`config.mk`:
```
export PLATFORM = ihp-sg13g2
export DESIGN_NAME = apb_master_ctrl
export DESIGN_NICKNAME = d
export VERILOG_FILES = /design/src/rtl/apb_bridge_pkg.sv /design/src/rtl/apb_rsp_mux.sv /design/src/rtl/apb_master_ctrl.sv
export SDC_FILE = /design/constraint.sdc
export NUM_CORES = 1
export LEC_CHECK = 0
export BUFFER_PORTS_ARGS = -buffer_cell sg13g2_buf_4
export CAP_MARGIN = 25
export CORE_MARGIN = 20
export CORE_UTILIZATION = 50
export CTS_CLUSTER_DIAMETER = 120
export DETAILED_ROUTE_END_ITERATION = 16
export GPL_TIMING_DRIVEN = 0
export HOLD_SLACK_MARGIN = 0.03
export PLACE_DENSITY = 0.88
export SYNTH_ARGS = -nofsm -noshare
export SYNTH_HDL_FRONTEND = slang
export SYNTH_HIERARCHICAL = 1
export SYNTH_SLANG_ARGS = --single-unit
```
`constraint.sdc`:
```
create_clock -name pclk -period 4.85 [get_ports pclk]
set_input_delay 0.485 -clock pclk [delete_from_list [all_inputs] [get_ports pclk]]
set_output_delay 0.485 -clock pclk [all_outputs]
set_load 0.02 [all_outputs]
```
`src/rtl/apb_bridge_pkg.sv`:
```
// Shared types and helpers for the AHB-to-APB master controller.
// Holds the controller state encoding, AHB response codes and width helpers.
// No logic lives here; it is imported by every file of the bridge.
package apb_bridge_pkg;

  typedef enum logic [2:0] {
    IDLE   = 3'd0,
    WWAIT  = 3'd1,
    SETUP  = 3'd2,
    ACCESS = 3'd3,
    ERR1   = 3'd4,
    ERR2   = 3'd5
  } state_e;

  localparam logic HRESP_OKAY  = 1'b0;
  localparam logic HRESP_ERROR = 1'b1;

  // Ceiling log2; clog2(1) is 0.
  function automatic int clog2(input int value);
    int r;
    r = 0;
    while ((1 << r) < value) r++;
    return r;
  endfunction

  // Width of a field able to index n items, never narrower than one bit.
  function automatic int idx_width(input int n);
    return (clog2(n) < 1) ? 1 : clog2(n);
  endfunction

endpackage

```
`src/rtl/apb_rsp_mux.sv`:
```
// Selects the addressed slave's read data, ready and error out of the APB fabric.
// Purely combinational, zero latency.
// An index beyond the populated slaves returns all-zero (never ready, no error).
module apb_rsp_mux
  import apb_bridge_pkg::*;
#(
  parameter int NSLV   = 7,
  parameter int DATA_W = 32,
  localparam int SW    = idx_width(NSLV)
) (
  input  logic [SW-1:0]          idx_i,
  input  logic [NSLV*DATA_W-1:0] prdata_i,
  input  logic [NSLV-1:0]        pready_i,
  input  logic [NSLV-1:0]        pslverr_i,
  output logic [DATA_W-1:0]      prdata_o,
  output logic                   pready_o,
  output logic                   pslverr_o
);

  // Pick the slice belonging to the selected slave; everything else is ignored.
  always_comb begin
    prdata_o  = '0;
    pready_o  = 1'b0;
    pslverr_o = 1'b0;
    for (int i = 0; i < NSLV; i++) begin
      if (int'(idx_i) == i) begin
        prdata_o  = prdata_i[i*DATA_W +: DATA_W];
        pready_o  = pready_i[i];
        pslverr_o = pslverr_i[i];
      end
    end
  end

endmodule

```
`src/rtl/apb_master_ctrl.sv`:
```
// AHB-side single-transfer to APB master: decode, SETUP/ACCESS with waits, timeout.
// Read 3 cycles, write 4 cycles at zero wait; each PREADY-low cycle adds one.
// hreadyout low while a transfer is in flight; errors return a two-cycle ERROR.
module apb_master_ctrl
  import apb_bridge_pkg::*;
#(
  parameter int ADDR_W  = 32,
  parameter int DATA_W  = 32,
  parameter int NSLV    = 7,
  parameter int SEL_LSB = 12,
  parameter int TIMEOUT = 255
) (
  input  logic                   pclk,
  input  logic                   hresetn,
  input  logic                   valid,
  input  logic                   hwrite,
  input  logic [ADDR_W-1:0]      haddr,
  input  logic [DATA_W-1:0]      hwdata,
  output logic                   hreadyout,
  output logic                   hresp,
  output logic [DATA_W-1:0]      hrdata,
  output logic [NSLV-1:0]        psel,
  output logic                   penable,
  output logic                   pwrite,
  output logic [ADDR_W-1:0]      paddr,
  output logic [DATA_W-1:0]      pwdata,
  input  logic [NSLV*DATA_W-1:0] prdata,
  input  logic [NSLV-1:0]        pready,
  input  logic [NSLV-1:0]        pslverr
);

  localparam int SW = idx_width(NSLV);
  localparam int CW = idx_width(TIMEOUT + 1);
  // Counter value seen on the last ACCESS cycle allowed before abort.
  localparam logic [CW-1:0] TO_LAST = (TIMEOUT == 0) ? '0 : CW'(TIMEOUT - 1);

  state_e              state_q, state_d;
  logic [SW-1:0]       idx_q, idx_d, idx_in;
  logic [ADDR_W-1:0]   paddr_q, paddr_d;
  logic                pwrite_q, pwrite_d;
  logic [DATA_W-1:0]   pwdata_q, pwdata_d;
  logic [DATA_W-1:0]   hrdata_q, hrdata_d;
  logic [CW-1:0]       cnt_q, cnt_d;
  logic [NSLV-1:0]     psel_q, psel_d;
  logic                penable_q, penable_d;

  logic                accept;
  logic                idx_bad;
  logic                timed_out;
  logic [DATA_W-1:0]   sel_prdata;
  logic                sel_pready;
  logic                sel_pslverr;

  assign idx_in    = haddr[SEL_LSB +: SW];
  assign idx_bad   = (int'(idx_in) >= NSLV);
  assign accept    = valid && hreadyout;
  assign timed_out = (TIMEOUT != 0) && !sel_pready && (cnt_q == TO_LAST);

  apb_rsp_mux #(
    .NSLV   (NSLV),
    .DATA_W (DATA_W)
  ) u_rsp_mux (
    .idx_i     (idx_q),
    .prdata_i  (prdata),
    .pready_i  (pready),
    .pslverr_i (pslverr),
    .prdata_o  (sel_prdata),
    .pready_o  (sel_pready),
    .pslverr_o (sel_pslverr)
  );

  // State register; reset abandons any transfer without a response.
  always_ff @(posedge pclk or negedge hresetn) begin
    if (!hresetn) state_q <= IDLE;
    else          state_q <= state_d;
  end

  // Next-state: ERR2 doubles as an accepting state so errors cost no idle cycle.
  always_comb begin
    state_d = state_q;
    case (state_q)
      IDLE, ERR2: begin
        if (accept) begin
          if (idx_bad)     state_d = ERR1;
          else if (hwrite) state_d = WWAIT;
          else             state_d = SETUP;
        end else begin
          state_d = IDLE;
        end
      end
      WWAIT:  state_d = SETUP;
      SETUP:  state_d = ACCESS;
      ACCESS: begin
        if (sel_pready)     state_d = sel_pslverr ? ERR1 : IDLE;
        else if (timed_out) state_d = ERR1;
      end
      ERR1:    state_d = ERR2;
      default: state_d = IDLE;
    endcase
  end

  // AHB handshake outputs decoded from the current state.
  always_comb begin
    hreadyout = (state_q == IDLE) || (state_q == ERR2);
    hresp     = ((state_q == ERR1) || (state_q == ERR2)) ? HRESP_ERROR : HRESP_OKAY;
  end

  // Datapath next values: address phase capture, write data, read return, wait count.
  always_comb begin
    idx_d    = idx_q;
    paddr_d  = paddr_q;
    pwrite_d = pwrite_q;
    pwdata_d = pwdata_q;
    hrdata_d = hrdata_q;
    cnt_d    = cnt_q;
    if (accept) begin
      idx_d    = idx_in;
      paddr_d  = haddr;
      pwrite_d = hwrite;
    end
    if (state_q == WWAIT) pwdata_d = hwdata;
    if ((state_q == ACCESS) && sel_pready && !sel_pslverr && !pwrite_q) hrdata_d = sel_prdata;
    // Held at zero outside ACCESS so every access starts counting from zero.
    if (state_q != ACCESS)                        cnt_d = '0;
    else if (!sel_pready && (cnt_q != {CW{1'b1}})) cnt_d = cnt_q + 1'b1;
  end

  // APB strobes come from the next state so they leave flops with no decode glitches.
  always_comb begin
    psel_d    = '0;
    penable_d = (state_d == ACCESS);
    if ((state_d == SETUP) || (state_d == ACCESS)) begin
      for (int i = 0; i < NSLV; i++) begin
        if (int'(idx_d) == i) psel_d[i] = 1'b1;
      end
    end
  end

  // Datapath and strobe registers.
  always_ff @(posedge pclk or negedge hresetn) begin
    if (!hresetn) begin
      idx_q     <= '0;
      paddr_q   <= '0;
      pwrite_q  <= 1'b0;
      pwdata_q  <= '0;
      hrdata_q  <= '0;
      cnt_q     <= '0;
      psel_q    <= '0;
      penable_q <= 1'b0;
    end else begin
      idx_q     <= idx_d;
      paddr_q   <= paddr_d;
      pwrite_q  <= pwrite_d;
      pwdata_q  <= pwdata_d;
      hrdata_q  <= hrdata_d;
      cnt_q     <= cnt_d;
      psel_q    <= psel_d;
      penable_q <= penable_d;
    end
  end

  assign psel    = psel_q;
  assign penable = penable_q;
  assign pwrite  = pwrite_q;
  assign paddr   = paddr_q;
  assign pwdata  = pwdata_q;
  assign hrdata  = hrdata_q;

endmodule

```
==> results.json, run 1 <==
{
  "yosys.area_share.simple": 0.115,
  "min_period_over_period": 0.623,
  "vias": 7409,
  "io_buffers": 412,
  "r2r_slack_ns": 1.83,
  "yosysTopAreaCell": "dfrbpq_1",
  "cp_cell_sequence": "buf_1 > buf_4 > buf_1 > buf_4 > buf_1 > buf_2 > buf_1 > o21ai_1 > inv_1 > nor4_2 > buf_8 > buf_1 > mux2_1",
  "clk_pin_slew_ns": 0.02,
  "dp_slack_ns": 1.88,
  "start_util": 0.515,
  "dr.pass1.iters": 5,
  "synth_nets": 923,
  "grt-ovfl-total": 0,
  "postSynthCellCount": 617,
  "route.detailed.drc": 0,
  "grt_pass1_wl_um": 66200,
  "synth.most_common_cell": "mux2_1",
  "cts_tree": "done",
  "path_max_fanout": 8,
  "vias_per_cell": 6.43,
  "fp.dieW_um": 195,
  "min_path_type": "reg2reg",
  "cts_made_buffers": 49,
  "power_density_nw_per_um2": 307,
  "violations": "fanout limit",
  "synth-compound-area-share": 0.120,
  "drv_fanout": 1,
  "grt_pass1_vias": 7450,
  "post-cts-setup-buffers": 0,
  "min_path_cells": 2,
  "cts-root-buf": "buf_8",
  "crit_slowest_cell": "o21ai_1",
  "cp-end-kind": "flop",
  "wl_metal2_um": 23300,
  "rr_worst_depth": 13,
  "multiInputGateArea_um2": 5630,
  "status": "finished with violations",
  "crit_top_cell": "buf_1",
  "die_area_um2": 38100,
  "final_nets": 1451,
  "clk_latency_ns": 0.37,
  "detail-route-antenna-nets": 0,
  "syn_area_um2": 12000,
  "syn2layout_area_growth_pct": 66.5,
  "clock.fmax_ghz": 0.331,
  "ctsResizeCount": 0,
  "antenna_found_initial": 0,
  "cp-start-kind": "flop",
  "ys_ff_latch": 119,
  "period_minus_slack_ns": 3.02,
  "cp_top_family": "buffers and inverters",
  "synth_commonest_cells": "149 x mux2_1, 119 x dfrbpq_1, 42 x a22oi_1",
  "vdd_drop_max_uv": 14500,
  "p_leak_nw": 450,
  "clock_skew_ns": 0.0109,
  "max_cap_violations": 0,
  "tap-cell-count": 0,
  "fill_cells": 752,
  "gp_congestion": 0.658,
  "grt_max_degree": 17,
  "metal3RoutedLength_um": 20300,
  "core-area_um2": 23400,
  "synth_ff_type": "dfrbpq_1",
  "clk_path_buf_depth": 3,
  "setup_ws_ns": 1.83,
  "slew_violations": 0,
  "required_ns": 5.09,
  "postCtsHoldBufs": 0,
  "die_h_um": 195,
  "setup_viol": 0,
  "yosys-top-cells-area": "dfrbpq_1 48%, mux2_1 22%, a22oi_1 3.8%",
  "dp_hpwl_um": 39000,
  "finalSetupTns_ns": 0,
  "ys_seq_area_frac": 0.484,
  "worst-endpoint-arrival_ns": 3.26,
  "hold_viol": 0,
  "rows": 40,
  "synth.distinct_cells": 31,
  "slew_headroom": 0.770,
  "layout-drive-gt1-share": 0.431,
  "rsz0062_at_grt": "false",
  "finalWirelength_um": 47300,
  "post_drt_wl_per_cell_um": 41.0,
  "critPathBufInv": 10,
  "synth_top_area_frac": 0.484,
  "num_io_pins": 413,
  "drtIter0Drc": 705,
  "num_antenna_cells": 0,
  "synth_comb_area_leader": "multiplexers",
  "yosysWarnings": 4,
  "seq_area_um2": 5830,
  "ctsHtreeMaxLevel": 5,
  "clock-sinks": 119,
  "synth_mux_area_frac": 0.228,
  "tightestPinTransition_ns": 0.578,
  "dr_wl_metal4_um": 3440,
  "synth_xor_area_frac": 0.00482,
  "syn_area_per_cell_um2": 19.5,
  "crit_path_max_incr_delay_ns": 0.40,
  "cp_num_cells": 13,
  "grt_use_total": 0.161,
  "critPathKind": "reg2reg"
}
cells in the final DEF (no fill, tap or decap), types with 3 or more instances in the layout:
| cell | n |
|---|---|
| nor3_1 | 6 |
| or2_1 | 8 |
| nand3b_1 | 4 |
| buf_16 | 16 |
| o21ai_1 | 40 |
| nand2b_1 | 34 |
| nand3_1 | 18 |
| a22oi_1 | 42 |
| nand4_1 | 5 |
| nor2_1 | 14 |
| a21oi_1 | 26 |
| nor2b_2 | 3 |
| mux2_1 | 149 |
| buf_4 | 418 |
| dfrbpq_1 | 119 |
| nor2b_1 | 14 |
| buf_8 | 39 |
| a221oi_1 | 27 |
| and2_1 | 9 |
| xnor2_1 | 3 |
| buf_1 | 80 |
| buf_2 | 18 |
| and3_1 | 6 |
| inv_1 | 23 |
| nand2_1 | 23 |
sequential cells by signal, indices dropped and copies added (netlist names):
name,flops
hrdata,32
paddr,32
pwdata,32
cnt_q,8
psel,7
idx_q,3
state_q,3
penable,1
pwrite,1
final timing paths:
check | from | endpoint
min in group asynchronous | hresetn | hrdata[30]
hold / removal | cnt_q[3] | cnt_q[3]
max in group asynchronous | hresetn | paddr[10]
setup / recovery | idx_q[0] | hrdata[13]
hold reg to reg | cnt_q[3] | cnt_q[3]
setup reg to reg | idx_q[0] | hrdata[13]
layer usage:
metal   up-vias  global-route usage  part of all wire
Metal4       22              0.0167             0.073
Metal1     3448                   -                 -
Metal2     3560               0.402              0.49
Metal3      379               0.244              0.43
Metal5        -             0.00199            0.0060
per-stage QoR:
stage	util	area (um^2)	power (mW)	instances	hold WS, ns
after floorplan	-	12000	3.52	617	0.275
final	0.858	20000	6.15	1152	0.307
after global routing	0.858	20000	6.38	1152	0.280
after detailed placement	0.791	18500	4.71	1094	0.300
after global placement	0.771	18000	4.56	1029	0.292
after CTS	0.858	20000	6.13	1152	0.286
cells by family after synthesis:
logic type | Yosys count
multiplexers | 150
AND/OR/NAND/NOR | 150
AO/OA/AOI/OAI | 135
flip-flops | 119
buffers and inverters | 59
XOR/XNOR | 4
power by group:
| group | switching [mW] | internal (mW) |
|---|---|---|
| sequential | 0.178 | 1.96 |
| combinational | 1.32 | 1.32 |
| clock | 0.395 | 0.981 |
| total | 1.90 | 4.26 |
layout make-up:
class,count,share of cell area
Sequential cell,119,0.291
Clock inverter,9,0.00244
Buffer,45,0.0250
Timing Repair Buffer,477,0.322
Clock buffer,49,0.0751
Inverter,14,0.00380
Multi-Input combinational cell,439,0.281
worst reg2reg max path, stage delays in order (launching register included):
cell	delay (ns)
dfrbpq_1	0.18
buf_1	0.15
buf_4	0.12
buf_1	0.16
buf_4	0.13
buf_1	0.20
buf_2	0.15
buf_1	0.18
o21ai_1	0.40
inv_1	0.11
nor4_2	0.40
buf_8	0.18
buf_1	0.29
mux2_1	0.24
(Power assumes the default switching activity.)
==> inputs of run 2 (changes only) <==
Settings changed: CORE_UTILIZATION 50 to 47, PLACE_DENSITY 0.88 to 0.83.
Clock period 4.85 ns to 3.2 ns, I/O delays scaled along.
==> results.json, run 2 (same netlist as run 1, synthesis figures left out) <==
{
  "num_io_pins": 413,
  "clk_latency_ns": 0.37,
  "finalWirelength_um": 47300,
  "fin_hold_ws_ns": 0.141,
  "clk_path_buf_depth": 3,
  "dp_hpwl_um": 39100,
  "ctsResizeCount": 0,
  "rr_worst_depth": 13,
  "setup_viol": 0,
  "max_cap_violations": 0,
  "postCtsHoldBufs": 0,
  "multiInputGateArea_um2": 5630,
  "hp-start": "haddr[16]",
  "syn2layout_area_growth_pct": 66.5,
  "clock_skew_ns": 0.0112,
  "tightestPinTransition_ns": 0.574,
  "worst-endpoint-arrival_ns": 3.26,
  "min_period_over_period": 0.942,
  "p_leak_nw": 521,
  "min_path_type": "in2reg",
  "crit_path_max_incr_delay_ns": 0.38,
  "critPathKind": "reg2reg",
  "rows": 41,
  "layout_common_cells": "418 x buf_4, 149 x mux2_1, 119 x dfrbpq_1",
  "drtIter0Drc": 524,
  "dpl-instance-area_um2": 18500,
  "tap-cell-count": 0,
  "crit_slowest_cell": "nor4_2",
  "cts_made_buffers": 49,
  "postLayoutCoreUtil": 0.809,
  "post-cts-setup-buffers": 0,
  "die_h_um": 200,
  "finalSetupTns_ns": 0,
  "vias_per_cell": 6.34,
  "min_path_cells": 2,
  "setup_ws_ns": 0.185,
  "post_drt_wl_per_cell_um": 41.0,
  "hold_viol": 0,
  "cts_tree": "done",
  "dp_slack_ns": 0.199,
  "power.share.clock": 0.225,
  "vdd_drop_max_uv": 9270,
  "cts-root-buf": "buf_8",
  "ctsHtreeMaxLevel": 5,
  "core-area_um2": 24800,
  "fill_cells": 932,
  "grt_use_total": 0.155,
  "hold_end": "paddr[16]",
  "gp_congestion": 0.633,
  "cp_cell_sequence": "buf_1 > buf_4 > buf_1 > buf_4 > buf_1 > buf_2 > buf_1 > o21ai_1 > inv_1 > nor4_2 > buf_8 > buf_1 > mux2_1",
  "power_mw": 9.30,
  "grt_pass1_vias": 7484,
  "num_antenna_cells": 0,
  "layout-drive-gt1-share": 0.431,
  "power_density_nw_per_um2": 464,
  "p_seq_frac": 0.348,
  "grt_pass1_wl_um": 65600,
  "cp-start-kind": "flop",
  "dr.pass1.iters": 5,
  "combPwrFrac": 0.427,
  "detail-route-antenna-nets": 0,
  "timing.rr.end": "hrdata[19]",
  "fin_area_um2": 20000,
  "clk_pin_slew_ns": 0.02,
  "cp_top_family": "buffers and inverters",
  "place_inst": 1094,
  "route.detailed.drc": 0,
  "vias": 7309,
  "stdcell_count": 1152,
  "slew_violations": 0,
  "grt_max_degree": 17,
  "period_minus_slack_ns": 3.01,
  "slew_headroom": 0.771,
  "violations": "fanout limit",
  "seq_area_um2": 5830,
  "rsz0062_at_grt": "false",
  "required_ns": 3.44,
  "internal_power_mw": 6.45,
  "critPathBufInv": 10,
  "final_nets": 1451,
  "layout.cells.most_common": "buf_4",
  "cp-end-kind": "flop",
  "antenna_found_initial": 0,
  "clock-sinks": 119,
  "p_sw_mw": 2.84,
  "die_area_um2": 40000,
  "drv_fanout": 1,
  "status": "finished with violations",
  "start_util": 0.486,
  "path_max_fanout": 8,
  "clock.fmax_ghz": 0.332,
  "io_buffers": 412,
  "crit_top_cell": "buf_1",
  "p_sw_frac": 0.306,
  "grt-ovfl-total": 0,
  "r2r_start": "idx_q[0]",
  "fp.dieW_um": 200,
  "r2r_slack_ns": 0.19
}
==> run 2: layer usage <==
metal / global-route usage / routed length [um] / vias to the layer above
Metal2: 0.382 / 23000 / 3497
Metal1: - / - / 3445
Metal4: 0.0128 / 3250 / 13
Metal3: 0.242 / 20900 / 354
Metal5: 0 / 126 / -
==> run 2: worst max-delay path by stage <==
| stage | start | to | cells after the start |
|---|---|---|---|
| floorplan | idx_q[2] | hrdata[12] | 9 |
| global placement | idx_q[2] | hrdata[19] | 9 |
| detailed placement | idx_q[0] | hrdata[19] | 13 |
| CTS | idx_q[0] | hrdata[19] | 13 |
| global route | idx_q[0] | hrdata[20] | 13 |
| finish | idx_q[0] | hrdata[19] | 13 |
==> run 2: area by class of cell <==
type                       instances  area share
inverter                          14     0.00380
clock inverter                     9     0.00244
buffer                            45      0.0250
multi-input combinational        439       0.281
timing repair buffer             477       0.322
sequential                       119       0.291
clock buffer                      49      0.0751
==> run 2: worst reg2reg max path, delay by kind of cell (launching register included) <==
family,cells,stage delay (ns)
flip-flops,1,0.17
AO/OA/AOI/OAI,1,0.37
multiplexers,1,0.24
AND/OR/NAND/NOR,1,0.38
buffers and inverters,10,1.74
==> run 2: power groups by stage <==
stage | Sequential [mW] | Combinational, mW | Clock, mW
final | 3.23 | 3.97 | 2.09
after global routing | 3.28 | 4.20 | 2.18
after CTS | 3.24 | 3.94 | 2.10
after detailed placement | 3.23 | 3.90 | 0
after global placement | 3.21 | 3.72 | 0
after floorplan | 3.53 | 1.81 | 0
==> inputs of run 3 (changes only) <==
Settings changed: MAX_ROUTING_LAYER set to Metal4.
==> results.json, run 3 (same netlist as run 1, synthesis figures left out) <==
{
  "cts_made_buffers": 49,
  "gp_congestion": 0.799,
  "dr.pass1.iters": 5,
  "min_path_cells": 2,
  "period_minus_slack_ns": 2.83,
  "finalWirelength_um": 47300,
  "vias": 7291,
  "syn2layout_area_growth_pct": 66.6,
  "p_sw_frac": 0.305,
  "min_period_over_period": 0.884,
  "dp_hpwl_um": 39100,
  "combPwrFrac": 0.427,
  "cts-root-buf": "buf_8",
  "p_seq_frac": 0.348,
  "r2r_slack_ns": 0.37,
  "post_drt_wl_per_cell_um": 41.0,
  "internal_power_mw": 6.46,
  "ctsHtreeMaxLevel": 5,
  "crit_path_max_incr_delay_ns": 0.39,
  "slew_headroom": 0.783,
  "clock_skew_ns": 0.0185,
  "hold_viol": 0,
  "violations": "fanout limit",
  "antenna_found_initial": 0,
  "final_nets": 1452,
  "fp.dieW_um": 200,
  "cp-end-kind": "flop",
  "layout-drive-gt1-share": 0.430,
  "io_buffers": 412,
  "clock-sinks": 119,
  "clk_latency_ns": 0.38,
  "max_cap_violations": 0,
  "num_antenna_cells": 0,
  "clock.fmax_ghz": 0.353,
  "drtIter0Drc": 592,
  "drv_fanout": 1,
  "grt_use_total": 0.215,
  "min_path_type": "in2reg",
  "rsz0062_at_grt": "false",
  "tightestPinTransition_ns": 0.543,
  "rows": 41,
  "num_io_pins": 413,
  "clk_path_buf_depth": 3,
  "power_density_nw_per_um2": 464,
  "cp-start-kind": "flop",
  "crit_slowest_cell": "nor4_2",
  "grt-ovfl-total": 0,
  "vdd_drop_max_uv": 9260,
  "setup_viol": 0,
  "fill_cells": 931,
  "rr_worst_depth": 13,
  "cts_tree": "done",
  "cp_cell_sequence": "buf_1 > buf_4 > buf_1 > buf_4 > buf_1 > buf_2 > buf_1 > o21ai_1 > a221oi_1 > nor4_2 > buf_8 > buf_1 > mux2_1",
  "slew_violations": 0,
  "crit_top_cell": "buf_1",
  "critPathKind": "reg2reg",
  "path_max_fanout": 8,
  "finalSetupTns_ns": 0,
  "worst-endpoint-arrival_ns": 3.07,
  "required_ns": 3.44,
  "core-area_um2": 24800,
  "p_leak_nw": 520,
  "grt_max_degree": 17,
  "dpl-instance-area_um2": 18500,
  "status": "finished with violations",
  "tap-cell-count": 0,
  "clk_pin_slew_ns": 0.02,
  "p_sw_mw": 2.84,
  "route.detailed.drc": 0,
  "layout.cells.most_common": "buf_4",
  "die_h_um": 200,
  "vias_per_cell": 6.32,
  "grt_pass1_wl_um": 65900,
  "start_util": 0.486,
  "layout_common_cells": "418 x buf_4, 149 x mux2_1, 119 x dfrbpq_1",
  "power.share.clock": 0.225,
  "fin_area_um2": 20000,
  "grt_pass1_vias": 7517,
  "postCtsHoldBufs": 0,
  "detail-route-antenna-nets": 0,
  "die_area_um2": 40000
}
## run 3: cell count changes in the layout (fill, tap and decap cells not counted)
| cell | previous run | this run |
|---|---|---|
| buf_1 | 80 | 81 |
## run 3: cell type report
| cell class | instances | area (um^2) | share of cell area |
|---|---|---|---|
| sequential | 119 | 5830 | 0.291 |
| buffer | 45 | 501 | 0.0250 |
| timing repair buffer | 478 | 6460 | 0.322 |
| multi-input combinational | 439 | 5630 | 0.281 |
| inverter | 14 | 76.2 | 0.00380 |
| clock inverter | 9 | 49.0 | 0.00244 |
| clock buffer | 49 | 1500 | 0.0750 |
## run 3: stage by stage
| step | hold WS, ns | worst slack [ns] | instances | power (mW) | util |
|---|---|---|---|---|---|
| 2_1_floorplan | 0.275 | 1.49 | 617 | 5.34 | - |
| 3_3_place_gp | 0.293 | 1.04 | 1029 | 6.93 | 0.727 |
| 3_5_place_dp | 0.302 | 0.199 | 1094 | 7.13 | 0.746 |
| 4_1_cts | 0.113 | 0.179 | 1152 | 9.27 | 0.809 |
| 5_1_grt | 0.0830 | 0.160 | 1153 | 9.66 | 0.809 |
| 6_report | 0.137 | 0.371 | 1153 | 9.29 | 0.809 |
## run 3: power by group through the flow
stage / combinational (mW) / clock (mW) / sequential (mW)
floorplan: 1.81 / 0 / 3.53
global placement: 3.72 / 0 / 3.21
detailed placement: 3.90 / 0 / 3.23
CTS: 3.94 / 2.10 / 3.24
global route: 4.20 / 2.18 / 3.28
finish: 3.97 / 2.09 / 3.23
## run 3: worst paths after layout
path                            from          to
min                        haddr[30]   paddr[30]
max                         idx_q[0]  hrdata[19]
max reg2reg                 idx_q[0]  hrdata[19]
min reg2reg                 cnt_q[3]    cnt_q[3]
max in group asynchronous    hresetn  pwdata[13]
min in group asynchronous    hresetn   pwdata[8]
## run 3: worst max-delay path, delay by kind of cell, from the launching register on
kind	cells	cell delay (ns)
AOI/OAI and AO/OA	2	0.29
buffers and inverters	9	1.60
DFF	1	0.17
muxes	1	0.24
and+or+nand+nor	1	0.39
## run 3: per-layer routing
metal	global-route usage	vias to the layer above	wire length (um)
Metal5	-	-	0
Metal4	0.0152	0	3430
Metal3	0.244	372	21000
Metal2	0.378	3479	22800
Metal1	-	3440	-
## run 3: repair_timing
action	in CTS	in global routing
resized for setup	0	0
endpoints found under the setup margin	0	10
setup buffers	0	1
